===== src/rtl/circular_dma_reader_pkg.sv =====
// circular_dma_reader_pkg: FSM states, AXI response code, 4 KB boundary and irq bit indices
package circular_dma_reader_pkg;
  typedef enum logic [2:0] {ST_IDLE, ST_ADDR, ST_DATA, ST_UPDATE, ST_ERROR} state_t;
  localparam logic [1:0] AXI_RESP_OKAY = 2'b00;
  localparam logic [31:0] BOUNDARY_4K = 32'd4096;
  localparam int IRQ_DRAINED = 0;
  localparam int IRQ_RD_ERR = 1;
endpackage


===== src/rtl/circular_dma_reader_len.sv =====
// circular_dma_reader_len: combinational burst sizing for the next read burst
//   in:  mem_base, mem_size, write_ptr, read_ptr
//   out: addr (mem_base + read_ptr), avail_nz (data pending), arlen (beats - 1)
//   beats = min(C_MAX_BURST, avail, bytes to buffer end, bytes to 4 KB boundary) / B
module circular_dma_reader_len
  import circular_dma_reader_pkg::*;
#(
  parameter int C_ADDR_WIDTH = 32,
  parameter int C_AXIS_WIDTH = 64,
  parameter int C_MAX_BURST = 16
) (
  input  logic [C_ADDR_WIDTH-1:0] mem_base,
  input  logic [31:0]             mem_size,
  input  logic [31:0]             write_ptr,
  input  logic [31:0]             read_ptr,
  output logic [C_ADDR_WIDTH-1:0] addr,
  output logic                    avail_nz,
  output logic [7:0]              arlen
);
  localparam int SH = $clog2(C_AXIS_WIDTH / 8);
  logic [31:0] avail, n_avail, n_wrap, n_4k, m0, m1, m2;
  always_comb begin
    addr = mem_base + C_ADDR_WIDTH'(read_ptr);
    // modulo-mem_size distance; 32-bit wraparound of the sum is harmless since the result < mem_size
    avail = write_ptr >= read_ptr ? write_ptr - read_ptr : write_ptr + mem_size - read_ptr;
    n_avail = avail >> SH;
    n_wrap = (mem_size - read_ptr) >> SH;
    n_4k = (BOUNDARY_4K - 32'(addr[11:0])) >> SH;
    m0 = n_avail < 32'(C_MAX_BURST) ? n_avail : 32'(C_MAX_BURST);
    m1 = n_wrap < m0 ? n_wrap : m0;
    m2 = n_4k < m1 ? n_4k : m1;
    avail_nz = avail != 32'd0;
    arlen = 8'(m2 - 32'd1);
  end
endmodule


===== src/rtl/circular_dma_reader.sv =====
// circular_dma_reader: drains a circular memory buffer via AXI4 read bursts onto AXI4-Stream
//   control: enable, mem_base, mem_size, write_ptr -> read_ptr, irq[1:0] (w1c via clear_irq), busy
//   M_AXI:   AR (araddr/arlen/arvalid/arready), R (rdata/rresp/rlast/rvalid/rready)
//   M_AXIS:  tdata/tlast/tvalid/tready, combinationally forwarded from R during ST_DATA
//   Option:  define CIRCULAR_DMA_READER_ERR_CHECK_EN to trap non-OKAY rresp into ST_ERROR
module circular_dma_reader
  import circular_dma_reader_pkg::*;
#(
  parameter int C_ADDR_WIDTH = 32,
  parameter int C_AXIS_WIDTH = 64,
  parameter int C_MAX_BURST = 16
) (
  input  logic                    clk,
  input  logic                    rst_n,
  input  logic                    enable,
  input  logic [C_ADDR_WIDTH-1:0] mem_base,
  input  logic [31:0]             mem_size,
  input  logic [31:0]             write_ptr,
  output logic [31:0]             read_ptr,
  input  logic [1:0]              clear_irq,
  output logic [1:0]              irq,
  output logic                    busy,
  output logic [C_ADDR_WIDTH-1:0] m_axi_araddr,
  output logic [7:0]              m_axi_arlen,
  output logic                    m_axi_arvalid,
  input  logic                    m_axi_arready,
  input  logic [C_AXIS_WIDTH-1:0] m_axi_rdata,
  input  logic [1:0]              m_axi_rresp,
  input  logic                    m_axi_rlast,
  input  logic                    m_axi_rvalid,
  output logic                    m_axi_rready,
  output logic [C_AXIS_WIDTH-1:0] m_axis_tdata,
  output logic                    m_axis_tlast,
  output logic                    m_axis_tvalid,
  input  logic                    m_axis_tready
);
  localparam int SH = $clog2(C_AXIS_WIDTH / 8);
  state_t state, state_nx;
  logic [C_ADDR_WIDTH-1:0] len_addr;
  logic [7:0] len_arlen;
  logic [31:0] wp_q, ptr_sum, ptr_nx;
  logic [1:0] irq_set;
  logic avail_nz, start, beat, err_nx;
  circular_dma_reader_len #(
    .C_ADDR_WIDTH(C_ADDR_WIDTH),
    .C_AXIS_WIDTH(C_AXIS_WIDTH),
    .C_MAX_BURST(C_MAX_BURST)
  ) u_len (
    .mem_base(mem_base),
    .mem_size(mem_size),
    .write_ptr(write_ptr),
    .read_ptr(read_ptr),
    .addr(len_addr),
    .avail_nz(avail_nz),
    .arlen(len_arlen)
  );
`ifdef CIRCULAR_DMA_READER_ERR_CHECK_EN
  logic err_q;
  always_ff @(posedge clk or negedge rst_n)
    if (!rst_n) err_q <= 1'b0;
    else err_q <= state == ST_DATA ? err_nx : 1'b0;
  assign err_nx = err_q || (beat && m_axi_rresp != AXI_RESP_OKAY);
  assign irq_set[IRQ_RD_ERR] = beat && m_axi_rlast && err_nx;
`else
  logic unused_rresp;
  assign unused_rresp = ^m_axi_rresp;
  assign err_nx = 1'b0;
  assign irq_set[IRQ_RD_ERR] = 1'b0;
`endif
  always_comb begin
    start = enable && avail_nz;
    beat = state == ST_DATA && m_axi_rvalid && m_axis_tready;
    ptr_sum = read_ptr + ((32'(m_axi_arlen) + 32'd1) << SH);
    ptr_nx = ptr_sum == mem_size ? 32'd0 : ptr_sum;
    // compare against the write_ptr captured at burst start, not the live input
    irq_set[IRQ_DRAINED] = state == ST_UPDATE && ptr_nx == wp_q;
    state_nx = state == ST_IDLE  ? (start ? ST_ADDR : ST_IDLE)
             : state == ST_ADDR  ? (m_axi_arready ? ST_DATA : ST_ADDR)
             : state == ST_DATA  ? (beat && m_axi_rlast ? (err_nx ? ST_ERROR : ST_UPDATE) : ST_DATA)
             : state == ST_ERROR ? (enable ? ST_ERROR : ST_IDLE)
             : ST_IDLE;
    m_axi_arvalid = state == ST_ADDR;
    m_axi_rready = state == ST_DATA && m_axis_tready;
    m_axis_tvalid = state == ST_DATA && m_axi_rvalid;
    m_axis_tdata = state == ST_DATA ? m_axi_rdata : '0;
    m_axis_tlast = state == ST_DATA && m_axi_rlast;
    busy = state != ST_IDLE;
  end
  always_ff @(posedge clk or negedge rst_n)
    if (!rst_n) begin
      state <= ST_IDLE;
      read_ptr <= '0;
      irq <= '0;
      m_axi_araddr <= '0;
      m_axi_arlen <= '0;
      wp_q <= '0;
    end else begin
      state <= state_nx;
      irq <= (irq & ~clear_irq) | irq_set;
      if (state == ST_IDLE && !enable) read_ptr <= '0;
      if (state == ST_IDLE && start) begin
        m_axi_araddr <= len_addr;
        m_axi_arlen <= len_arlen;
        wp_q <= write_ptr;
      end
      if (state == ST_UPDATE) read_ptr <= ptr_nx;
    end
endmodule

===== config.mk =====
export PLATFORM = ihp-sg13g2
export DESIGN_NAME = circular_dma_reader
export DESIGN_NICKNAME = d
export VERILOG_FILES = /design/src/rtl/circular_dma_reader_pkg.sv /design/src/rtl/circular_dma_reader_len.sv /design/src/rtl/circular_dma_reader.sv
export SDC_FILE = /design/constraint.sdc
export NUM_CORES = 1
export LEC_CHECK = 0
export ABC_AREA = 1
export BUFFER_PORTS_ARGS = -buffer_cell sg13g2_buf_2
export CAP_MARGIN = 10
export CORE_MARGIN = 20
export CORE_UTILIZATION = 40
export CTS_BUF_LIST = sg13g2_buf_8
export CTS_CLUSTER_DIAMETER = 120
export CTS_CLUSTER_SIZE = 8
export DETAILED_ROUTE_END_ITERATION = 6
export PLACE_DENSITY = 0.58
export SKIP_LAST_GASP = 1
export SLEW_MARGIN = 10
export SYNTH_ARGS = -nofsm -noshare
export SYNTH_HDL_FRONTEND = slang
export SYNTH_SLANG_ARGS = --single-unit

===== constraint.sdc =====
create_clock -name clk -period 5.7 [get_ports clk]
set_input_delay 0.57 -clock clk [delete_from_list [all_inputs] [get_ports clk]]
set_output_delay 0.57 -clock clk [all_outputs]
set_load 0.01 [all_outputs]

==> summary.md, run 1 <==
| Metric | Value |
|---|---|
| Status | finished, violations left |
| Violated checks | fanout limit |
| Required @ worst endpoint | 5.82 ns |
| Worst endpoint data arrival time | 5.33 ns |
| Hold Crit Endpoint | irq[1]$_DFF_PN0_ |
| TritonCTS Buffers | 17 |
| Num ports | 314 |
| Post-synthesis sequential area ratio | 0.227 |
| Gate Count Post-Synth | 2125 |
| Synth area leaders | dfrbpq_1 23%, nand2_1 14%, nor2_1 9.3% |
| CTS Root Cell | buf_8 |
| Final hold violation count | 0 |
| Tap Count | 0 |
| Gpl congestion | 0.639 |
| Largest net degree at the start of global routing | 17 |
| Switching Share | 0.369 |
| Hold_sp | irq[1]$_DFF_PN0_ |
| Hold_ws | 0.276 ns |
| Initial drt markers | 555 |
| Startpoint Class | flop |
| First-pass GRT wire length | 94.9 mm |
| # rows | just over 60 |
| HP Class | flop to flop |
| Clk_skew | 0.00954 ns |
| Final nets | approximately 2700 |
| Max-fanout violation count | 1 |
| Cell Area, Placed | 0.0254 sq mm |
| Routed vias/inst | 5.62 |
| Antenna cell count | 0 |
| YS warnings | 1 |
| Crit-path slowest cell | dfrbpq_1 |
| Setup TNS Final | 0 ns |
| Worst R2R Setup Slack | around 0.49 ns |
| Max H-tree Level | 4 |
| R2R cell count | 51 |
| Number of buffers added on ports | 311 |
| Die width | 279 um |
| Post-synth cell types | 35 |
| Mapped Avg Cell Area | ~11 sq um |
| WL per Instance | 25.8 um |
| Max-Slew Margin vs Limit | 0.851 |
| Initial antenna violation count | 0 |
| Fmax | 0.192 GHz |
| Pre-Repair DR Iteration Count | 5 |
| Die Footprint | slightly below 0.08 sq mm |
| Cell Area, Synth | ~0.023 sq mm |
| Register Area | 0.00520 sq mm |
| Slowest cell delay on critical path | about 0.31 ns |
| FF-to-FF Start | read_ptr[4]$_DFFE_PN0P_ |
| Synthesis-to-finish area growth | 13.9% |
| Net load switching power | around 1.3 mW |
| FF-to-FF End | irq[0]$_DFF_PN0_ |
| Antenna Violating Nets Remaining | 0 |
| GR Util All Layers | 0.106 |
| Crit Path Class | flop to flop |
| Combinational Power Share | 0.457 |
| Via count | 14000 |
| Ratio of cells with drive above 1 in the final layout | 0.172 |
| Tmin final | 5.21 ns |
| Metal3 wire length | 31.2 mm |
| LEAKAGE | just under 2000 nW |
| Post-Route WL | between 60 and 70 mm |
| Max clock buf depth | 2 |
| Initial Util | 0.409 |
| Synth Net Count | about 2300 |
| Endpoints failing setup | 0 |
| DRC viols | 0 |
| Area of the multi-input gates | 0.0153 sq mm |
| Final-layout fill cell count | 3710 |
| Slew Limit Fails | 0 |
| Share of Yosys cell area claimed by the top area cell type | 0.227 |
| Pwr dens | 134 mW/mm^2 |
| Design Area, Final | 0.0261 sq mm |
| Clock share of power | 0.127 |
| Slew @ Worst Pin | 0.374 ns |
| Grt total ovfl | 0 |
| Critical path peak fanout | 7 |
| Worst IR Drop VDD | around 0.0053 V |
| Max-cap viol count | 0 |
| Final Cycle Share | 0.914 |
| Final cell utilization of the core | 0.466 |
| Post-synthesis register bit count | 106 |
| Worst-Skew Late Latency | between 0.2 and 0.3 ns |
| CTS tree | done |
| Endpoint class of the critical path | flop |
| Most frequent CP cell | nor2_2 |
| Post-DP HPWL | between 50 and 60 mm |
| Vias in the first global route | 14100 |
| Seq pwr share | 0.417 |
| Core Region | 0.0559 sq mm |
| Worst-path clk slew | about 0.04 ns |
| Top cell type by total area after synthesis | dfrbpq_1 |
| Internal power | 2.21 mW |
| Worst hold path depth | 1 |
| Die Height | 279 um |
| Metal4 wire len | 1.26 mm |
| CTS sink cnt | 106 |
| DRT Metal2 WL | 31.5 mm |
[power by group through the flow]
stage	combinational, mW	sequential, mW	clock, mW
after global placement	1.57	1.46	0
after floorplan	1.06	1.46	0
after global routing	1.78	1.48	0.477
after CTS	1.59	1.46	0.449
final	1.60	1.46	0.443
after detailed placement	1.59	1.47	0
[worst max-delay path by stage]
stage                                     from                          to  slack (ns)  depth (start not counted)
global route                       mem_size[2]  m_axi_arlen[3]$_DFFE_PN0P_       -0.01                         57
floorplan           m_axi_arlen[0]$_DFFE_PN0P_            irq[0]$_DFF_PN0_        1.19                         53
detailed placement  m_axi_arlen[0]$_DFFE_PN0P_            irq[0]$_DFF_PN0_        0.05                         52
finish                 read_ptr[4]$_DFFE_PN0P_            irq[0]$_DFF_PN0_        0.49                         51
global placement    m_axi_arlen[0]$_DFFE_PN0P_            irq[0]$_DFF_PN0_        0.17                         52
CTS                 m_axi_arlen[0]$_DFFE_PN0P_            irq[0]$_DFF_PN0_        0.01                         52
[cell type report]
class	instances	area share
Clock buffer	17	0.0154
Clock inverter	6	0.00125
Inverter	250	0.0547
Multi-Input combinational cell	1683	0.589
Sequential cell	106	0.199
Timing Repair Buffer	422	0.141
[synthesized netlist by cell type]
| master | number |
|---|---|
| nor2b_1 | 119 |
| nor4_1 | 15 |
| or4_1 | 1 |
| nor3_2 | 2 |
| nand4_1 | 28 |
| buf_16 | 3 |
| buf_2 | 20 |
| o21ai_1 | 138 |
| or2_1 | 5 |
| inv_1 | 234 |
| mux2_1 | 6 |
| nand2_1 | 454 |
| nand3_1 | 108 |
| nor4_2 | 3 |
| nor2_2 | 22 |
| xnor2_1 | 141 |
| a21oi_2 | 2 |
| a221oi_1 | 6 |
| inv_4 | 9 |
| buf_4 | 13 |
| nor2_1 | 294 |
| a21oi_1 | 116 |
| and2_1 | 11 |
| nand3b_1 | 6 |
| xor2_1 | 36 |
| a22oi_1 | 11 |
| a21o_1 | 11 |
| dfrbpq_1 | 106 |
| or4_2 | 1 |
| nor3_1 | 18 |
| nand2_2 | 35 |
| nand2b_1 | 94 |
| buf_8 | 5 |
| inv_2 | 7 |
| buf_1 | 45 |
[metal layers]
layer	share of wire	up-vias	GRT usage
Metal3	0.49	146	0.190
Metal1	-	7461	-
Metal2	0.49	6341	0.234
Metal5	0.000078	-	0
Metal4	0.020	4	0.00293
[kinds of logic (layout without fill, tap and decap cells)]
family                 Yosys count  count (layout)  share of synthesized area
buffers and inverters          336             695                      0.104
AO/OA/AOI/OAI                  284             284                      0.117
AND/OR/NAND/NOR               1216            1216                      0.435
flip-flops                     106             106                      0.227
XOR/XNOR                       177             177                      0.112
multiplexers                     6               6                    0.00476
[registers in the layout, indices dropped and copies added (netlist names)]
signal	flops
m_axi_araddr	32
read_ptr	32
wp_q	32
m_axi_arlen	5
state	3
irq	2
[cell usage in the layout (no fill, tap or decap), drive strengths merged, types with 18 or more instances in the layout]
cell type  Yosys  final
nand2        489    489
buf           86    439
nor2         316    316
inv          250    256
xnor2        141    141
o21ai        138    138
nor2b        119    119
a21oi        118    118
nand3        108    108
dfrbpq       106    106
nand2b        94     94
xor2          36     36
nand4         28     28
nor3          20     20
nor4          18     18
[metrics by stage]
stage               std cells  worst slack [ns]  power [mW]
global route             2484           -0.0143        3.74
floorplan                2125              1.19        2.51
global placement         2437             0.166        3.03
detailed placement       2437            0.0530        3.05
finish                   2484             0.493        3.50
CTS                      2460            0.0123        3.50
[repair_timing]
action | in CTS | in global routing
setup buffers | 0 | 24
hold buffers | 0 | 0
endpoints found under the setup margin | 0 | 6
gates resized for setup | 0 | 17
hold endpoints to repair | 0 | 0
[critical path: cells and delay by family, from the launching register on]
| family | cells | cell delay [ns] |
|---|---|---|
| XOR/XNOR | 2 | 0.31 |
| buffers and inverters | 12 | 0.73 |
| AO/OA/AOI/OAI | 5 | 0.51 |
| AND/OR/NAND/NOR | 32 | 3.19 |
| flip-flops | 1 | 0.31 |
Note: power is estimated with default switching activity, not from simulation.
==> run 2, diff against run 1 <==
Settings changed: ABC_AREA 1 to default, PLACE_DENSITY 0.58 to 0.56.
==> run 2 against run 1 <==
- the run still ends with fanout limit unresolved
- die area rose by 27%
- global-route usage rose by 0.99 points
- synthesized cell count rose by 25%
- flip-flop and latch count did not move
- sequential power about the same
- sequential share of layout area fell by 3.7 points
- non-clock buffer count is 68 higher
- hold slack worse by 0.0022 ns
- design area grew 23%
- power increased by 5.2%
- setup slack improved by 0.16 ns
- critical endpoint is now m_axi_arlen[0]$_DFFE_PN0P_
- highest routed layer unchanged
==> summary.md, run 2 <==
| Metric | Value |
|---|---|
| Status | finished, violations left |
| Violated checks | fanout limit |
| Setup TNS Final | 0 ns |
| Post-Route WL | about 90 mm |
| Metal4 Use GR | 0.00363 |
| TritonCTS Buffers | 17 |
| Hold buffer count at cts | 0 |
| Hold_ws | 0.273 ns |
| Overall power | 3.68 mW |
| Largest family of logic cells by synthesized area | simple AND/OR/NAND/NOR gates |
| R2R cell count | 22 |
| Num ports | 314 |
| Endpoints failing setup | 0 |
| Most frequent cells in the layout | 317 x buf_2, 268 x o21ai_1, 253 x nor2_1 |
| HP Class | flop to flop |
| Final std cells w/o fill | 2844 |
| Cell Area, Placed | 0.0315 sq mm |
| Synth Net Count | 2836 |
| GRT busiest layer | Metal2 |
| DRC viols | 0 |
| Post-CTS Setup Inserts | 0 |
| FF-to-FF Start | read_ptr[0]$_DFFE_PN0P_ |
| Worst IR Drop VDD | 0.00474 V |
| Initial Util | 0.409 |
| Share of Yosys cell area claimed by the top area cell type | 0.173 |
| Startpoint Class | input pin |
| Post-synthesis compound-gate area fraction | 0.209 |
| Max-fanout violation count | 1 |
| Required @ worst endpoint | 5.83 ns |
| Most frequent cells after synthesis | 268 x o21ai_1, 253 x nor2_1, 248 x buf_1 |
| Worst-Skew Late Latency | 0.25 ns |
| Mapped Avg Cell Area | around 11 sq um |
| Fin worst setup slack | 0.649 ns |
| Synthesis-to-finish area growth | 6.39% |
| Via count | 18700 |
| Routed vias/inst | 6.58 |
| Max H-tree Level | 4 |
| Metal4 wire len | 4.20 mm |
| Top cell type by total area after synthesis | dfrbpq_1 |
| Tap Count | 0 |
| Post-synthesis sequential area ratio | 0.173 |
| Critical path peak fanout | 7 |
| Metal3 Use GR | 0.204 |
| Slew Limit Fails | 0 |
| Synth Flop Type | dfrbpq_1 |
| WL per Instance | 31.6 um |
| Design Area, Final | 0.0320 sq mm |
| Grt total ovfl | 0 |
| CTS sink cnt | 106 |
| Endpoint class of the critical path | flop |
| Initial antenna violation count | 0 |
| Max-Slew Margin vs Limit | 0.790 |
| Ratio of cells with drive above 1 in the final layout | 0.120 |
| CTS Root Cell | buf_8 |
| Crit Path Class | input pin to flop |
| Die Footprint | 0.0986 sq mm |
| Gate Count Post-Synth | 2665 |
| Pre-Repair DR Iteration Count | 5 |
| Worst endpoint data arrival time | 5.18 ns |
| CTS tree | done |
| Final hold violation count | 0 |
| Antenna cell count | 0 |
| Post-synthesis simple-gate area fraction | 0.342 |
| Max-cap viol count | 0 |
| Pwr dens | 115 mW/mm^2 |
| Fmax | 0.198 GHz |
| DRT Metal2 WL | 41.5 mm |
| Die Height | ~310 um |
| Synth area leaders | dfrbpq_1 17%, xnor2_1 9.3%, o21ai_1 8.1% |
| Metal3 wire length | 44.1 mm |
| Worst R2R Setup Slack | 0.76 ns |
| RSZ-0062 raised after global routing | false |
| Post-synth cell types | 34 |
| XOR/XNOR Fraction of Synth Area | 0.130 |
| Most common cell after layout, fill and taps aside | buf_2 |
| Final-layout fill cell count | between 4000 and 5000 |
| Worst-path clk slew | 0.04 ns |
| Core Region | 0.0734 sq mm |
| Quantity of gates resized following cts | 0 |
| Setup crit end | m_axi_arlen[0]$_DFFE_PN0P_ |
| Max clock buf depth | 2 |
| Vias in the first global route | about 18000 |
| Die width | 314 um |
| Initial drt markers | 1162 |
| Final Cycle Share | 0.886 |
| Count leader, synth | o21ai_1 |
| Final nets | ~3000 |
| Mux share of post-synthesis cell area | 0.0381 |
| Post-synthesis register bit count | 106 |
| Largest net degree at the start of global routing | 17 |
| Placed cells | 2821 |
| Gpl congestion | 0.664 |
| Antenna Violating Nets Remaining | 0 |
| Cell Area, Synth | 0.0300 sq mm |
| FF-to-FF End | m_axi_arlen[0]$_DFFE_PN0P_ |
| Grt Metal2 use | 0.260 |
| Biggest regs | m_axi_araddr x32, read_ptr x32, wp_q x32 |
| Critical path origin | mem_size[3] |
| Slew @ Worst Pin | 0.527 ns |
| GR Util All Layers | 0.116 |
| Tmin final | 5.05 ns |
| Post-Place Worst Slack | 0.507 ns |
| Clk_skew | between 0.009 and 0.01 ns |
| YS warnings | 1 |
| Post-DP HPWL | 76.9 mm |
| Final cell utilization of the core | 0.435 |
| First-pass GRT wire length | 131 mm |
| LEAKAGE | 2700 nW |
| # rows | 71 |
| Number of buffers added on ports | 311 |
-- run 2: cell types whose count changed after synthesis, moves of 41 or more --
| cell | change |
|---|---|
| nor2_1 | -41 |
| inv_1 | -127 |
| buf_2 | +50 |
| and2_1 | +111 |
| nor3_1 | +76 |
| buf_1 | +203 |
| a221oi_1 | +52 |
| a21oi_1 | +59 |
| mux2_1 | +55 |
| o21ai_1 | +130 |
| a21o_1 | +53 |
| xnor2_1 | +52 |
| a22oi_1 | +43 |
| nand2_1 | -220 |
-- run 2: how the worst min path moves through the flow --
stage	startpoint	end	slack [ns]	cells after the start
2_1_floorplan	state[0]$_DFF_PN0_	state[2]$_DFF_PN0_	0.26	1
3_3_place_gp	irq[1]$_DFF_PN0_	irq[1]$_DFF_PN0_	0.27	1
3_5_place_dp	irq[1]$_DFF_PN0_	irq[1]$_DFF_PN0_	0.26	1
4_1_cts	irq[1]$_DFF_PN0_	irq[1]$_DFF_PN0_	0.28	1
5_1_grt	irq[1]$_DFF_PN0_	irq[1]$_DFF_PN0_	0.29	1
6_report	irq[1]$_DFF_PN0_	irq[1]$_DFF_PN0_	0.27	1
-- run 2: worst max-delay path: stages --
cell      delay [ns]
buf_2           0.07
buf_1           0.15
nor2b_1         0.26
or2_1           0.14
and3_1          0.16
nor4_1          0.06
o21ai_1         0.31
nand4_1         0.24
nand4_1         0.21
nand3_1         0.26
a21oi_1         0.25
o21ai_1         0.24
mux2_1          0.21
or4_1           0.31
nor4_2          0.38
and4_1          0.29
nor3_2          0.06
a21oi_2         0.09
xor2_1          0.15
nand3b_1        0.12
nor2b_1         0.09
o21ai_1         0.21
mux2_1          0.22
mux2_1          0.12
-- run 2: area by class of cell --
cell class              instances  area, sq um  area share
multi-input cells            2118        21600       0.675
clock buffers                  17          401      0.0125
flip-flops and latches        106         5190       0.162
repair buffers                490         4170       0.130
inverters                     107          582      0.0182
clock inverters                 6         32.7     0.00102
-- run 2: logic make-up after synthesis --
kind of cell,Yosys count
AND/OR/NAND/NOR,1167
AO/OA/AOI/OAI,620
buffers and inverters,441
XOR/XNOR,269
flip-flops,106
multiplexers,62
-- run 2: routing by layer --
metal | vias up | part of all wire
Metal1 | 9377 | -
Metal2 | 8680 | 0.46
Metal3 | 632 | 0.49
Metal4 | 20 | 0.047
Metal5 | - | 0.00082
-- run 2: where the power goes --
group | internal (mW) | switching [mW] | total, mW
Combinational | 0.751 | 1.02 | 1.77
Clock | 0.221 | 0.216 | 0.440
Sequential | 1.34 | 0.130 | 1.47
==> run 3, diff against run 2 <==
Settings changed: BUFFER_PORTS_ARGS -buffer_cell sg13g2_buf_2 to default, DONT_BUFFER_PORTS from default to 1, PLACE_DENSITY 0.56 to 0.51.
==> run 3 against run 2 <==
- flip-flop and latch count stayed put
- clock power is 1% lower
- highest routed layer unchanged
- clock skew is 0.0031 ns lower
- design area is 9.8% lower
- the run still ends with fanout limit unresolved
- first-iteration DRC count is 1.0% lower
- critical endpoint is now m_axi_arlen[1]$_DFFE_PN0P_
- power is 7.0% lower
- non-clock buffer count is 354 lower
- largest power group is now sequential cells
- core utilization is 4.3 points lower
- final cell count is 12% lower
==> summary.md, run 3 (synthesis results as in run 2) <==
| Metric | Value |
|---|---|
| Status | finished, violations left |
| Violated checks | fanout limit |
| TritonCTS Buffers | 17 |
| Num ports | approximately 310 |
| FF-to-FF End | m_axi_arlen[1]$_DFFE_PN0P_ |
| Worst-path clk slew | approximately 0.040 ns |
| Cell Area, Placed | 0.0284 sq mm |
| Core Region | roughly 0.073 sq mm |
| Routed vias/inst | 7.00 |
| Required @ worst endpoint | 5.83 ns |
| RSZ-0062 raised after global routing | false |
| Slew @ Worst Pin | 0.702 ns |
| Gpl congestion | 0.724 |
| Hold_sp | state[0]$_DFF_PN0_ |
| Max H-tree Level | 4 |
| CP Cell Sequence | buf_1 -> xor2_1 -> xor2_1 -> a221oi_1 -> and4_1 -> o21ai_1 -> a21o_1 -> a21o_1 -> and3_1 -> nor4_1 -> mux2_1 -> nor4_1 -> a21o_1 -> nand3_1 -> and4_2 -> a21oi_2 -> xor2_1 -> nand3b_1 -> nor2b_1 -> o21ai_1 -> mux2_1 -> mux2_1 |
| Initial drt markers | between 1000 and 1500 |
| Quantity of gates resized following cts | 0 |
| DRC viols | 0 |
| Initial antenna violation count | 0 |
| Pwr dens | between 100 and 150 mW/mm^2 |
| # rows | just over 70 |
| GR Util All Layers | 0.112 |
| CTS sink cnt | 106 |
| Initial Util | 0.409 |
| Tap Count | 0 |
| Antenna cell count | 0 |
| CTS Root Cell | buf_8 |
| Post-DP HPWL | 73.6 mm |
| Die Footprint | 0.0986 sq mm |
| Worst Path Buf+Inv | 1 |
| Setup TNS Final | 0 ns |
| Number of buffers added on ports | 0 |
| Largest net degree at the start of global routing | 107 |
| R2R cell count | 22 |
| Worst hold path depth | 1 |
| Ratio of cells with drive above 1 in the final layout | 0.0124 |
| Final Cycle Share | 0.890 |
| Endpoint class of the critical path | flop |
| Startpoint Class | flop |
| Final nets | approximately 2700 |
| Max-fanout violation count | 1 |
| WL per Instance | 35.0 um |
| Worst R2R Setup Slack | 0.63 ns |
| Most frequent cells in the layout | 268 x o21ai_1, 253 x nor2_1, 234 x nand2_1 |
| Tmin final | 5.07 ns |
| Design Area, Final | around 0.029 sq mm |
| Crit Path Class | flop to flop |
| FF-to-FF Start | read_ptr[2]$_DFFE_PN0P_ |
| Critical path peak fanout | 8 |
| Worst-Skew Late Latency | around 0.25 ns |
| CTS tree | done |
| Slew Limit Fails | 0 |
| Pre-Repair DR Iteration Count | 5 |
| Top delay family on crit path | compound AO/OA/AOI/OAI gates |
| Max-cap viol count | 0 |
| Post-CTS Setup Inserts | 0 |
| Die Height | about 310 um |
| Via count | 17400 |
| Slowest cell delay on critical path | around 0.40 ns |
| Hold buffer count at cts | 0 |
| Worst endpoint data arrival time | 5.20 ns |
| Endpoints failing setup | 0 |
| Most common cell after layout, fill and taps aside | o21ai_1 |
| Worst IR Drop VDD | 0.00264 V |
| Vias in the first global route | 16800 |
| Fmax | roughly 0.2 GHz |
| Clk_skew | 0.00655 ns |
| Biggest regs | m_axi_araddr x32, read_ptr x32, wp_q x32 |
| Crit-path slowest cell | a221oi_1 |
| Hold Crit Endpoint | state[2]$_DFF_PN0_ |
| Grt total ovfl | 0 |
| Synthesis-to-finish area growth | -4.06% |
| HP Class | flop to flop |
| Final-layout fill cell count | 4872 |
| First-pass GRT wire length | 126 mm |
| Overall power | 3.42 mW |
| LEAKAGE | 2870 nW |
| Antenna Violating Nets Remaining | 0 |
| Max clock buf depth | 2 |
| Final hold violation count | 0 |
| Post-Route WL | 87.1 mm |
| Die width | roughly 310 um |
| Max-Slew Margin vs Limit | 0.720 |
## run 3: cell count changes in the layout (fill, tap and decap cells not counted), sizes merged
cell / delta
buf: -354
## run 3: metal layers
metal / vias to the layer above / track usage / wire, um
Metal1: 8682 / - / -
Metal4: 2 / 0.00363 / 4180
Metal2: 8198 / 0.252 / 40300
Metal5: - / 0 / 17
Metal3: 553 / 0.197 / 42500
## run 3: worst max path at each step
stage | start | cells past startpoint | end | slack (ns)
after global routing | read_ptr[6]$_DFFE_PN0P_ | 23 | m_axi_arlen[0]$_DFFE_PN0P_ | 0.24
final | read_ptr[2]$_DFFE_PN0P_ | 22 | m_axi_arlen[1]$_DFFE_PN0P_ | 0.63
after CTS | read_ptr[2]$_DFFE_PN0P_ | 22 | m_axi_arlen[1]$_DFFE_PN0P_ | 0.63
after detailed placement | write_ptr[1] | 23 | m_axi_arlen[1]$_DFFE_PN0P_ | 0.39
after global placement | write_ptr[1] | 23 | m_axi_arlen[0]$_DFFE_PN0P_ | 0.46
after floorplan | write_ptr[2] | 30 | m_axi_arlen[0]$_DFFE_PN0P_ | 1.61
## run 3: report_power, final
part / switching [mW] / total (mW) / internal, mW
registers: 0.174 / 1.51 / 1.34
logic: 0.872 / 1.47 / 0.602
clock network: 0.210 / 0.434 / 0.221
## run 3: area by class of cell
type                       instances  area [sq um]  share of cell area
inverter                         107           582              0.0202
clock inverter                     6          32.7             0.00113
clock buffer                      17           401              0.0139
multi-input combinational       2118         21600               0.749
sequential                       106          5190               0.180
timing repair buffer             136          1030              0.0358
## run 3: stage by stage
stage,hold WS [ns],cells,setup slack (ns),util
2_1_floorplan,0.260,2665,1.61,-
3_3_place_gp,0.268,2467,0.457,0.387
3_5_place_dp,0.283,2467,0.389,0.387
4_1_cts,0.285,2490,0.635,0.393
5_1_grt,0.291,2490,0.243,0.393
6_report,0.285,2490,0.625,0.393
## run 3: worst register-to-register path, stage by stage (launching register included)
cell      delay (ns)
dfrbpq_1        0.23
buf_1           0.23
xor2_1          0.29
xor2_1          0.28
a221oi_1        0.40
and4_1          0.27
o21ai_1         0.26
a21o_1          0.24
a21o_1          0.21
and3_1          0.11
nor4_1          0.27
mux2_1          0.23
nor4_1          0.24
a21o_1          0.25
nand3_1         0.20
and4_2          0.18
a21oi_2         0.10
xor2_1          0.15
nand3b_1        0.13
nor2b_1         0.10
o21ai_1         0.26
mux2_1          0.23
mux2_1          0.11
